$ cat src/rtl/dut_job_arbiter.sv
// Round-robin arbiter that serialises per-requester jobs onto one shared DUT port.
// Define DUT_ARB_WATCHDOG_EN to add a per-job watchdog that aborts stuck jobs via req_err.
module dut_job_arbiter #(
  parameter int NREQ    = 4,
  parameter int ARG_W   = 32,
  parameter int TIMEOUT = 100
) (
  input  logic                  clk,
  input  logic                  rst,
  input  logic [NREQ-1:0]       req,
  input  logic [NREQ*ARG_W-1:0] req_arg,
  output logic [NREQ-1:0]       req_done,
  output logic [NREQ-1:0]       req_err,
  output logic [ARG_W-1:0]      dut_arg,
  output logic                  dut_arg_stb,
  input  logic                  dut_arg_ack,
  input  logic                  dut_res_stb,
  output logic                  busy
);

  localparam int IDX_W = $clog2(NREQ);

  typedef enum logic [1:0] {
    IDLE,
    ISSUE,
    WAIT_RES,
    DRAIN
  } state_e;

  state_e                 state_q, state_d;
  logic [IDX_W-1:0]       idx_q, idx_d;
  logic [IDX_W-1:0]       rr_ptr_q, rr_ptr_d;
  logic [ARG_W-1:0]       arg_q, arg_d;
  logic                   stb_q, stb_d;
  logic [NREQ-1:0]        done_q, done_d;
  logic [NREQ-1:0]        err_q, err_d;

  logic [ARG_W-1:0]       arg_slice [NREQ];
  logic [IDX_W-1:0]       grant_idx;
  logic [IDX_W-1:0]       cand;
  logic                   grant_vld;
  logic [IDX_W-1:0]       next_ptr;
  logic                   wd_fire;

  for (genvar i = 0; i < NREQ; i++) begin : g_slice
    assign arg_slice[i] = req_arg[i*ARG_W +: ARG_W];
  end

  // Scan from the farthest offset down so the requester closest to rr_ptr wins.
  always_comb begin
    grant_vld = 1'b0;
    grant_idx = '0;
    cand      = '0;
    for (int k = NREQ-1; k >= 0; k--) begin
      cand = IDX_W'((int'(rr_ptr_q) + k) % NREQ);
      if (req[cand]) begin
        grant_vld = 1'b1;
        grant_idx = cand;
      end
    end
  end

  assign next_ptr = (idx_q == IDX_W'(NREQ-1)) ? '0 : idx_q + 1'b1;

`ifdef DUT_ARB_WATCHDOG_EN
  localparam int CNT_W = $clog2(TIMEOUT+1);

  logic [CNT_W-1:0] wd_cnt_q, wd_cnt_d;
  logic             job_active;

  assign job_active = (state_q == ISSUE) || (state_q == WAIT_RES);
  assign wd_fire    = job_active && (wd_cnt_q == CNT_W'(TIMEOUT-1));

  always_comb begin
    wd_cnt_d = wd_cnt_q;
    if (state_q == IDLE) begin
      wd_cnt_d = '0;
    end else if (job_active) begin
      wd_cnt_d = wd_cnt_q + 1'b1;
    end
  end

  always_ff @(posedge clk) begin
    if (rst) begin
      wd_cnt_q <= '0;
    end else begin
      wd_cnt_q <= wd_cnt_d;
    end
  end
`else
  assign wd_fire = 1'b0;
`endif

  // NOTE: every output of this block gets a default first so no path leaves a latch.
  always_comb begin
    state_d  = state_q;
    idx_d    = idx_q;
    rr_ptr_d = rr_ptr_q;
    arg_d    = arg_q;
    stb_d    = stb_q;
    done_d   = '0;
    err_d    = '0;
    case (state_q)
      IDLE: begin
        stb_d = 1'b0;
        if (grant_vld) begin
          state_d = ISSUE;
          idx_d   = grant_idx;
          arg_d   = arg_slice[grant_idx];
        end
      end
      ISSUE: begin
        stb_d = 1'b1;
        if (wd_fire) begin
          state_d       = DRAIN;
          stb_d         = 1'b0;
          err_d[idx_q]  = 1'b1;
          rr_ptr_d      = next_ptr;
        end else if (stb_q && dut_arg_ack) begin
          state_d = WAIT_RES;
        end
      end
      WAIT_RES: begin
        stb_d = 1'b1;
        // A result arriving on the timeout cycle still counts as a completion.
        if (dut_res_stb) begin
          state_d       = DRAIN;
          stb_d         = 1'b0;
          done_d[idx_q] = 1'b1;
          rr_ptr_d      = next_ptr;
        end else if (wd_fire) begin
          state_d      = DRAIN;
          stb_d        = 1'b0;
          err_d[idx_q] = 1'b1;
          rr_ptr_d     = next_ptr;
        end
      end
      DRAIN: begin
        stb_d = 1'b0;
        if (!dut_arg_ack && !dut_res_stb) begin
          state_d = IDLE;
        end
      end
      default: begin
        state_d = IDLE;
        stb_d   = 1'b0;
      end
    endcase
  end

  // NOTE: state flops use non-blocking assignments so all of them update together at the edge.
  always_ff @(posedge clk) begin
    if (rst) begin
      state_q  <= IDLE;
      idx_q    <= '0;
      rr_ptr_q <= '0;
      arg_q    <= '0;
      stb_q    <= 1'b0;
      done_q   <= '0;
      err_q    <= '0;
    end else begin
      state_q  <= state_d;
      idx_q    <= idx_d;
      rr_ptr_q <= rr_ptr_d;
      arg_q    <= arg_d;
      stb_q    <= stb_d;
      done_q   <= done_d;
      err_q    <= err_d;
    end
  end

  assign dut_arg     = arg_q;
  assign dut_arg_stb = stb_q;
  assign req_done    = done_q;
  assign req_err     = err_q;
  assign busy        = (state_q != IDLE);

endmodule

$ cat config.mk
export PLATFORM = ihp-sg13g2
export DESIGN_NAME = dut_job_arbiter
export DESIGN_NICKNAME = d
export VERILOG_FILES = /design/src/rtl/dut_job_arbiter.sv
export SDC_FILE = /design/constraint.sdc
export NUM_CORES = 1
export LEC_CHECK = 0
export ABC_CLOCK_PERIOD_IN_PS = 1440
export BUFFER_PORTS_ARGS = -buffer_cell sg13g2_buf_2
export CAP_MARGIN = 0
export CORE_UTILIZATION = 45
export CTS_CLUSTER_DIAMETER = 150
export DETAILED_ROUTE_END_ITERATION = 7
export GPL_ROUTABILITY_DRIVEN = 0
export HOLD_SLACK_MARGIN = 0.1
export PLACE_DENSITY = 0.79
export SETUP_SLACK_MARGIN = 0.1
export SLEW_MARGIN = 20
export SYNTH_ARGS = -nofsm -noshare
export SYNTH_HDL_FRONTEND = slang
export SYNTH_SLANG_ARGS = --single-unit
$ cat constraint.sdc
create_clock -name clk -period 1.44 [get_ports clk]
set_input_delay 0.144 -clock clk [delete_from_list [all_inputs] [get_ports clk]]
set_output_delay 0.144 -clock clk [all_outputs]
set_load 0.005 [all_outputs]
==> results of run 1 <==
routing by layer:
layer / GRT usage / wire length [um] / vias to the layer above
Metal5: 0 / 0 / -
Metal4: 0.00375 / 1240 / 0
Metal3: 0.143 / 7470 / 217
Metal2: 0.265 / 10200 / 1924
Metal1: - / - / 2157
kinds of logic after synthesis:
| kind of cell | synth area share |
|---|---|
| AO/OA/AOI/OAI | 0.228 |
| XOR/XNOR | 0.00220 |
| buffers and inverters | 0.189 |
| flip-flops | 0.319 |
| other | 0.00220 |
| AND/OR/NAND/NOR | 0.260 |
layout make-up:
| cell class | instances | share of cell area |
|---|---|---|
| Clock inverter | 5 | 0.00308 |
| Tie cell | 47 | 0.0387 |
| Timing Repair Buffer | 281 | 0.313 |
| Inverter | 38 | 0.0234 |
| Clock buffer | 9 | 0.0148 |
| Multi-Input combinational cell | 314 | 0.367 |
| Sequential cell | 43 | 0.240 |
cells in the mapped netlist:
cell / number
o21ai_1: 67
dfrbpq_1: 43
a21oi_1: 39
inv_1: 38
nand2_1: 36
a221oi_1: 35
nand3_1: 35
and3_1: 33
nand3b_1: 33
buf_8: 22
buf_2: 12
nor2_1: 11
buf_1: 10
buf_4: 9
nand2b_1: 5
buf_16: 4
nor2b_1: 4
a22oi_1: 2
and2_1: 2
dlygate4sd2_1: 2
nand2_2: 2
a21o_1: 1
nand4_1: 1
nor2_2: 1
nor3_1: 1
nor4_1: 1
nor4_2: 1
or2_1: 1
or3_1: 1
or3_2: 1
tiehi: 1
tielo: 1
xnor2_1: 1
layout by cell type, fill, tap and decap left out, drive strengths merged, types with 5 or more instances in the layout:
| master | synthesis | layout |
|---|---|---|
| a21oi | 39 | 39 |
| a221oi | 35 | 35 |
| and3 | 33 | 33 |
| buf | 57 | 289 |
| dfrbpq | 43 | 43 |
| inv | 38 | 43 |
| nand2 | 38 | 38 |
| nand2b | 5 | 5 |
| nand3 | 35 | 35 |
| nand3b | 33 | 33 |
| nor2 | 12 | 12 |
| o21ai | 67 | 67 |
| tiehi | 1 | 43 |
registers in the layout, indices dropped and copies added, names as in the netlist:
name	flops
dut_arg	32
dut_arg_stb	1
idx_q	2
req_done	4
rr_ptr_q	2
state_q	2
power groups by stage:
| stage | combinational, mW | clock (mW) | sequential [mW] |
|---|---|---|---|
| final | 0.599 | 0.539 | 1.78 |
| after global routing | 0.660 | 0.610 | 1.78 |
| after CTS | 0.561 | 0.558 | 1.77 |
| after detailed placement | 0.553 | 0 | 1.80 |
| after global placement | 0.539 | 0 | 1.79 |
| after floorplan | 0.344 | 0 | 1.79 |
metrics by stage:
stage / utilization / setup WS, ps / cells / power, mW / instance area (sq um)
final: 0.625 / 142 / 737 / 2.92 / 8820
after global routing: 0.625 / 51.8 / 737 / 3.05 / 8820
after CTS: 0.600 / 95.0 / 720 / 2.89 / 8470
after detailed placement: 0.583 / 18.7 / 699 / 2.35 / 8240
after global placement: 0.583 / 69.9 / 698 / 2.33 / 8230
after floorplan: - / 201 / 501 / 2.13 / 6930
timing repair:
item	4_1_cts	5_1_grt
endpoints found under the setup margin	20	32
hold endpoints to repair	1	0
pin swaps	1	12
resized for setup	5	48
setup buffers	6	17
hold buffers	1	0
critical path: stages, from the launching register on:
cell and delay [ps]:
dfrbpq_2 220, and2_1 90, a22oi_1 110, buf_4 140
buf_8 80, buf_16 70, buf_1 70, nand3_1 100
a221oi_1 180, nand3b_1 110
how the worst max path moves through the flow:
stage,startpoint,end
6_report,rr_ptr_q[0],dut_arg[20]
5_1_grt,rr_ptr_q[0],dut_arg[20]
4_1_cts,rr_ptr_q[1],dut_arg[21]
3_5_place_dp,rr_ptr_q[1],dut_arg[16]
3_3_place_gp,rr_ptr_q[1],dut_arg[20]
2_1_floorplan,state_q[0],dut_arg[10]
==> reports/qor.yml, run 1 <==
status: "completed"
routed_via_density: 5.83
fp.dieW_um: 156
switchingPower_mw: 0.630
p_clk_frac: 0.185
ff2ff_setup_slack_ps: 140
clkSinkCount: 43
p_comb_frac: 0.205
routed_wl_um: 18900
ys_ff_latch: 43
hold_path_class: "input pin to flip-flop"
io_buffers: 173
end_kind: "flip-flop"
worstPathMaxFanout: 7
yosysTopAreaCell: "dfrbpq_1"
n_antenna_cell: 0
grt_antenna_before_repair: 0
fin_skew_ps: 4.71
synthCells: 456
rsz0062_at_grt: "true"
synth_top_cell_area_share: 0.319
dpl.hpwl_um: 15400
min_path_cells: 3
drv_slew: 0
crit_arrival_ps: 1410
syn-cell-area_sq_um: 6610
r2r-start: "rr_ptr_q[0]"
seqPwrFrac: 0.610
grt_pass1_wl_um: 27600
cts_tree: "built"
grt_usage: 0.0994
swShare: 0.216
min_from: "dut_arg_ack"
period_minus_slack_ps: 1300
drt_iter0_markers: 318
p_leak_nw: 379
drv_cap: 0
antenna_left: 0
fill_cells: 808
drive_gt1_frac: 0.331
grt_pass1_vias: 4183
grt_overflow_total: 0
finish.net_count: 870
fin_crit_sh: 0.901
core_sq_um: 14100
nWellTaps: 0
power_density_nw_per_um2: 330
worstSetupStartpointType: "flip-flop"
syn2layout_area_growth_pct: 33.6
ff_latch_area_sq_um: 2110
placementRows: 31
die_area_sq_um: 24400
die_h_um: 156
internal_power_mw: 2.28
required_ps: 1550
maxSlewHeadroom: 0.906
route.vias.total: 4298
clk_latency_ps: 230
multi_input_area_sq_um: 3240
crit_type: "flip-flop to flip-flop"
route.detailed.drc: 0
finalSetupViolCount: 0
drv_fanout: 0
yosys_warnings: 1
ios: 178
cts.clk_slew.worst_paths_ps: 50
ir_drop_v: 0.00475
tritoncts.num_buffers: 9
initial_core_util: 0.468
hold_violations: 0
min_to: "state_q[1]"
wl_per_cell_um: 25.7
grt_max_degree: 9
max_slew.worst_pin.slew_ps: 236
cts-htree-levels: 3
yosysUniqueCellTypes: 33
hold_slack_ps: 149
ff2ff_path_depth: 9
clockRootBuffer: "buf_4"
synthTopCellsByArea: "dfrbpq_1 (32%), o21ai_1 (9.2%), buf_8 (7.9%)"
finalSetupTns_ps: 0
ys_seq_area_frac: 0.319
ctsLongestPathBuffers: 2
drt_pass1_iterations: 5
r2r-end: "dut_arg[20]"
fmax_ghz: 0.770
synth.avg_cell_area_sq_um: 14.5
Note: power is estimated with default switching activity, not from simulation.
==> run 2: changes to the inputs <==
--- a/config.mk
+++ b/config.mk
@@ -8,11 +8,12 @@
 export ABC_CLOCK_PERIOD_IN_PS = 1440
 export BUFFER_PORTS_ARGS = -buffer_cell sg13g2_buf_2
 export CAP_MARGIN = 0
+export CORE_ASPECT_RATIO = 0.75
 export CORE_UTILIZATION = 45
 export CTS_CLUSTER_DIAMETER = 150
 export DETAILED_ROUTE_END_ITERATION = 7
 export GPL_ROUTABILITY_DRIVEN = 0
-export HOLD_SLACK_MARGIN = 0.1
+export HOLD_SLACK_MARGIN = 0.02
 export PLACE_DENSITY = 0.79
 export SETUP_SLACK_MARGIN = 0.1
 export SLEW_MARGIN = 20
==> run 2 against run 1 <==
Critical path depth shrank 2. Clock power grew 48%. Cell count shrank 0.68%. Die area grew 0.36%. Clock skew shrank 2.6 ps. Clock-buffer cell count is the same. Flip-flop and latch count is the same. Sequential share of layout area grew 0.40 points. Setup slack gained 3.5 ps. Register-to-register slack is essentially flat. Hold slack lost 6.3 ps. Wire length shrank 0.95%. Critical endpoint is now dut_arg[12].
==> reports/qor.yml, run 2 (synthesized netlist as in run 1, its figures left out) <==
fmax_ghz: 0.773  # +0.27%
clkSinkCount: 43  # unchanged
cts_tree: "built"
end_kind: "flip-flop"
fp.dieW_um: 175  # +12%
worstPathMaxFanout: 8  # +1
p_clk_frac: 0.251  # +0.066
wl_metal4_um: 515  # -59%
drt_pass1_iterations: 4  # -1
grt_max_degree: 9  # unchanged
seqPwrFrac: 0.563  # -0.047
power_density_nw_per_um2: 366  # +11%
wl_metal3_um: 9060  # +21%
drv_fanout: 0  # unchanged
die_h_um: 140  # -10%
status: "completed"
p_comb_frac: 0.186  # -0.019
wl_per_cell_um: 25.6  # -0.27%
routed_via_density: 5.66  # -2.9%
final_core_utilization: 0.610  # -0.0153
required_ps: 1490  # -60 ps
max_slew.worst_pin.slew_ps: 235  # -0.772 ps
finalSetupTns_ps: 0  # unchanged
dpl.hpwl_um: 15300  # -0.71%
clockRootBuffer: "buf_8"
grt_usage: 0.0992  # -0.000244
grt_antenna_before_repair: 0  # unchanged
ios: 178  # unchanged
swShare: 0.209  # -0.00714
worstSetupStartpointType: "flip-flop"
drive_gt1_frac: 0.325  # -0.00594
crit_arrival_ps: 1350  # -60 ps
grt_overflow_total: 0  # unchanged
hold_path_class: "input pin to flip-flop"
dp_cells: 700  # +0.14%
n_antenna_cell: 0  # unchanged
drv_slew: 0  # unchanged
nWellTaps: 0  # unchanged
internal_power_mw: 2.51  # +9.8%
cts.clk_slew.worst_paths_ps: 30  # -20 ps
finish.net_count: 865  # -0.57%
hold_violations: 0  # unchanged
critPathSlowestCell: "dfrbpq_1"
tritoncts.num_buffers: 9  # unchanged
cts-htree-levels: 3  # unchanged
cp_common_cell: "buf_4"
ir_drop_v: 0.00563  # +18%
clk_latency_ps: 170  # -60 ps
io_buffers: 173  # unchanged
max_stage_delay_ps: 220  # about the same
path_buf_inv: 2  # -2
die_area_sq_um: 24500  # +0.36%
fin_skew_ps: 2.13  # -2.59 ps
period_minus_slack_ps: 1290  # -3.51 ps
route.vias.total: 4145  # -3.6%
route.detailed.drc: 0  # unchanged
maxSlewHeadroom: 0.906  # about the same
core_sq_um: 14200  # +0.63%
crit_type: "flip-flop to flip-flop"
finalSetupViolCount: 0  # unchanged
drv_cap: 0  # unchanged
routed_wl_um: 18800  # -0.95%
rsz0062_at_grt: "true"
initial_core_util: 0.465  # -0.00293
placementRows: 27  # -13%
p_leak_nw: 400  # +5.6%
wl_metal2_um: 9190  # -10%
fin_cells: 732  # -0.68%
syn2layout_area_growth_pct: 31.1
fin_crit_sh: 0.899  # -0.00244
layout_commonest_cell: "buf_2"
path_cells: "or2_1 -> or3_1 -> a221oi_1 -> buf_4 -> buf_4 -> o21ai_1 -> nand3b_1"
drt_iter0_markers: 346  # +8.8%
largest_reg_flops: 32  # unchanged
most-common-layout-cells: "buf_2 (203), o21ai_1 (67), buf_1 (57)"
ctsLongestPathBuffers: 2  # unchanged
grt_pass1_wl_um: 27800  # +0.62%
cp_top_family: "simple AND/OR/NAND/NOR gates"
grt_pass1_vias: 4307  # +3.0%
switchingPower_mw: 0.663  # +5.2%
antenna_left: 0  # unchanged
run 2: what timing repair did:
item | CTS | global route
pin swaps | 0 | 9
cloned | 0 | 0
resized for setup | 7 | 38
setup buffers | 2 | 16
hold buffers | 0 | 0
setup endpoints to repair | 16 | 32
run 2: power groups by stage:
stage	sequential, mW	combinational (mW)	clock (mW)
2_1_floorplan	1.79	0.344	0
3_3_place_gp	1.80	0.537	0
3_5_place_dp	1.80	0.551	0
4_1_cts	1.78	0.556	0.812
5_1_grt	1.79	0.647	0.864
6_report	1.79	0.589	0.797
run 2: final timing paths:
check	from	end	slack, ps	cells after the start
max	state_q[0]	dut_arg[12]	150	7
min	rst	idx_q[0]	140	2
max reg2reg	state_q[0]	dut_arg[12]	150	7
min reg2reg	dut_arg[30]	dut_arg[30]	320	2
run 2: final cells by class:
cell class	count	area (sq um)
Sequential cell	43	2110
Clock inverter	5	27.2
Timing Repair Buffer	276	2510
Tie cell	47	341
Fill cell	780	5540
Multi-Input combinational cell	314	3250
Inverter	38	207
Clock buffer	9	212
run 2: layer usage:
layer	GRT usage	up-vias	share of wire
Metal5	0	-	0
Metal4	0.000376	0	0.027
Metal1	-	2147	-
Metal3	0.171	122	0.48
Metal2	0.232	1876	0.49
run 2: through the flow:
stage	power (mW)	area [sq um]	setup slack, ps	hold WS, ps
after floorplan	2.13	6930	201	258
after CTS	3.15	8420	106	128
after global routing	3.30	8660	50.0	131
after global placement	2.33	8130	99.2	305
final	3.17	8660	146	142
after detailed placement	2.35	8130	48.7	312
==> run 3: changes to the inputs <==
--- a/config.mk
+++ b/config.mk
@@ -14,7 +14,7 @@
 export DETAILED_ROUTE_END_ITERATION = 7
 export GPL_ROUTABILITY_DRIVEN = 0
 export HOLD_SLACK_MARGIN = 0.02
-export PLACE_DENSITY = 0.79
+export PLACE_DENSITY = 0.74
 export SETUP_SLACK_MARGIN = 0.1
 export SLEW_MARGIN = 20
 export SYNTH_ARGS = -nofsm -noshare
==> run 3 against run 2 <==
Setup slack worse by 41 ps. Cell count down 1.8%. Utilization down 0.23 points. Non-clock buffer count down 13. Wire length up 0.83%. Critical path depth unchanged. Largest cell class unchanged.
==> reports/qor.yml, run 3 (synthesized netlist as in run 1, its figures left out) <==
required_ps: 1490  # about the same
grt_max_degree: 9  # unchanged
drive_gt1_frac: 0.345  # +0.0198
multi_input_area_sq_um: 3250  # about the same
finalSetupViolCount: 0  # unchanged
drv_cap: 0  # unchanged
power_density_nw_per_um2: 369  # +0.64%
cts-htree-levels: 3  # unchanged
ios: 178  # unchanged
fp.dieW_um: 175  # unchanged
rsz0062_at_grt: "true"
initial_core_util: 0.465  # unchanged
worstSetupStartpointType: "flip-flop"
fin_total_pwr_mw: 3.18  # +0.27%
p_leak_nw: 393  # -1.9%
die_area_sq_um: 24500  # unchanged
crit_type: "flip-flop to flip-flop"
period_minus_slack_ps: 1340  # +41.1 ps
clkSinkCount: 43  # unchanged
die_h_um: 140  # unchanged
fmax_ghz: 0.749  # -3.1%
cts_tree: "built"
hold_path_class: "input pin to flip-flop"
grt_antenna_before_repair: 0  # unchanged
wl_per_cell_um: 26.3  # +2.6%
drt_iter0_markers: 293  # -15%
cts.clk_slew.worst_paths_ps: 30  # about the same
route.vias.total: 4177  # +0.77%
worstPathMaxFanout: 8  # unchanged
drv_slew: 0  # unchanged
crit_arrival_ps: 1390  # +40 ps
routed_wl_um: 18900  # +0.83%
max_slew.worst_pin.slew_ps: 241  # +5.92 ps
wl_metal3_um: 8910  # -1.6%
antenna_left: 0  # unchanged
ff_latch_area_sq_um: 2110  # +0.17%
maxSlewHeadroom: 0.904  # -0.00236
fill_cells: 821  # +5.3%
finish.net_count: 852  # -1.5%
ctsLongestPathBuffers: 2  # unchanged
grt_overflow_total: 0  # unchanged
nWellTaps: 0  # unchanged
io_buffers: 173  # unchanged
layout_commonest_cell: "buf_2"
drv_fanout: 0  # unchanged
drt_pass1_iterations: 6  # +2
wl_metal4_um: 565  # +9.7%
wl_metal2_um: 9370  # +2.0%
routed_via_density: 5.81  # +2.6%
dpl.hpwl_um: 15300  # -0.23%
n_antenna_cell: 0  # unchanged
clockRootBuffer: "buf_8"
most-common-layout-cells: "buf_2 (209), o21ai_1 (67), inv_1 (43), tiehi (43), dfrbpq_1 (39)"
largest_reg_flops: 32  # unchanged
status: "completed"
grt_pass1_wl_um: 27600  # -0.83%
placementRows: 27  # unchanged
finalSetupTns_ps: 0  # unchanged
hold_violations: 0  # unchanged
worst_slack_ps: 104  # -41.1 ps
tritoncts.num_buffers: 9  # unchanged
dp_slack_ps: 45.7  # -3.00 ps
core_sq_um: 14200  # unchanged
end_kind: "flip-flop"
syn2layout_area_growth_pct: 30.6
fin_skew_ps: 4.46  # +2.34 ps
route.detailed.drc: 0  # unchanged
grt_usage: 0.0992  # about the same
ir_drop_v: 0.00531  # -5.7%
clk_latency_ps: 170  # about the same
grt_pass1_vias: 4221  # -2.0%
fin_crit_sh: 0.927  # +0.0285
run 3: changes by cell type in the layout (fill, tap and decap cells not counted), moves of 2 or more:
| cell | previous run | this run |
|---|---|---|
| dfrbpq_1 | 41 | 39 |
| buf_1 | 57 | 35 |
| buf_2 | 203 | 209 |
| dfrbpq_2 | 2 | 4 |
| buf_8 | 12 | 15 |
run 3: layout make-up:
type                            count  area share
Clock inverter                      5     0.00315
Clock buffer                        9      0.0246
Sequential cell                    43       0.245
Multi-Input combinational cell    314       0.376
Timing Repair Buffer              263       0.287
Tie cell                           47      0.0395
Inverter                           38      0.0240
run 3: report_power, final:
| part | switching, mW | internal, mW |
|---|---|---|
| combinational | 0.297 | 0.291 |
| clock | 0.337 | 0.470 |
| sequential | 0.0392 | 1.75 |
| total | 0.673 | 2.51 |
run 3: final timing paths:
| check | slack, ps | startpoint | to | depth (start not counted) |
|---|---|---|---|---|
| max | 100 | rr_ptr_q[1] | dut_arg[24] | 7 |
| min | 170 | dut_arg_ack | state_q[1] | 3 |
| max reg2reg | 100 | rr_ptr_q[1] | dut_arg[24] | 7 |
| min reg2reg | 320 | dut_arg[19] | dut_arg[19] | 2 |
run 3: per-layer routing:
metal   GRT usage  vias to the layer above  part of all wire
Metal1          -                     2121                 -
Metal2      0.233                     1882              0.50
Metal3      0.171                      166              0.47
Metal4          0                        8             0.030
Metal5          0                        -            0.0035
run 3: repair_timing:
action,4_1_cts,5_1_grt
endpoints found under the hold margin,0,0
hold buffers,0,0
pin swaps,1,21
setup buffers,8,7
setup endpoints to repair,16,32
resized for setup,6,45
run 3: per-stage QoR:
stage	hold WS, ps	utilization	cells	area, sq um
global placement	305	0.568	690	8070
detailed placement	312	0.568	690	8070
CTS	162	0.590	712	8390
global route	167	0.607	719	8630
finish	171	0.607	719	8630
floorplan	258	-	501	6930
run 3: worst max-delay path, cell delays in order, from the launching register on:
cell and delay (ps):
dfrbpq_2 220, nor2b_1 80, a22oi_1 160, buf_4 170, buf_4 110, nand3_1 100, a221oi_1 240, nand3b_1 120
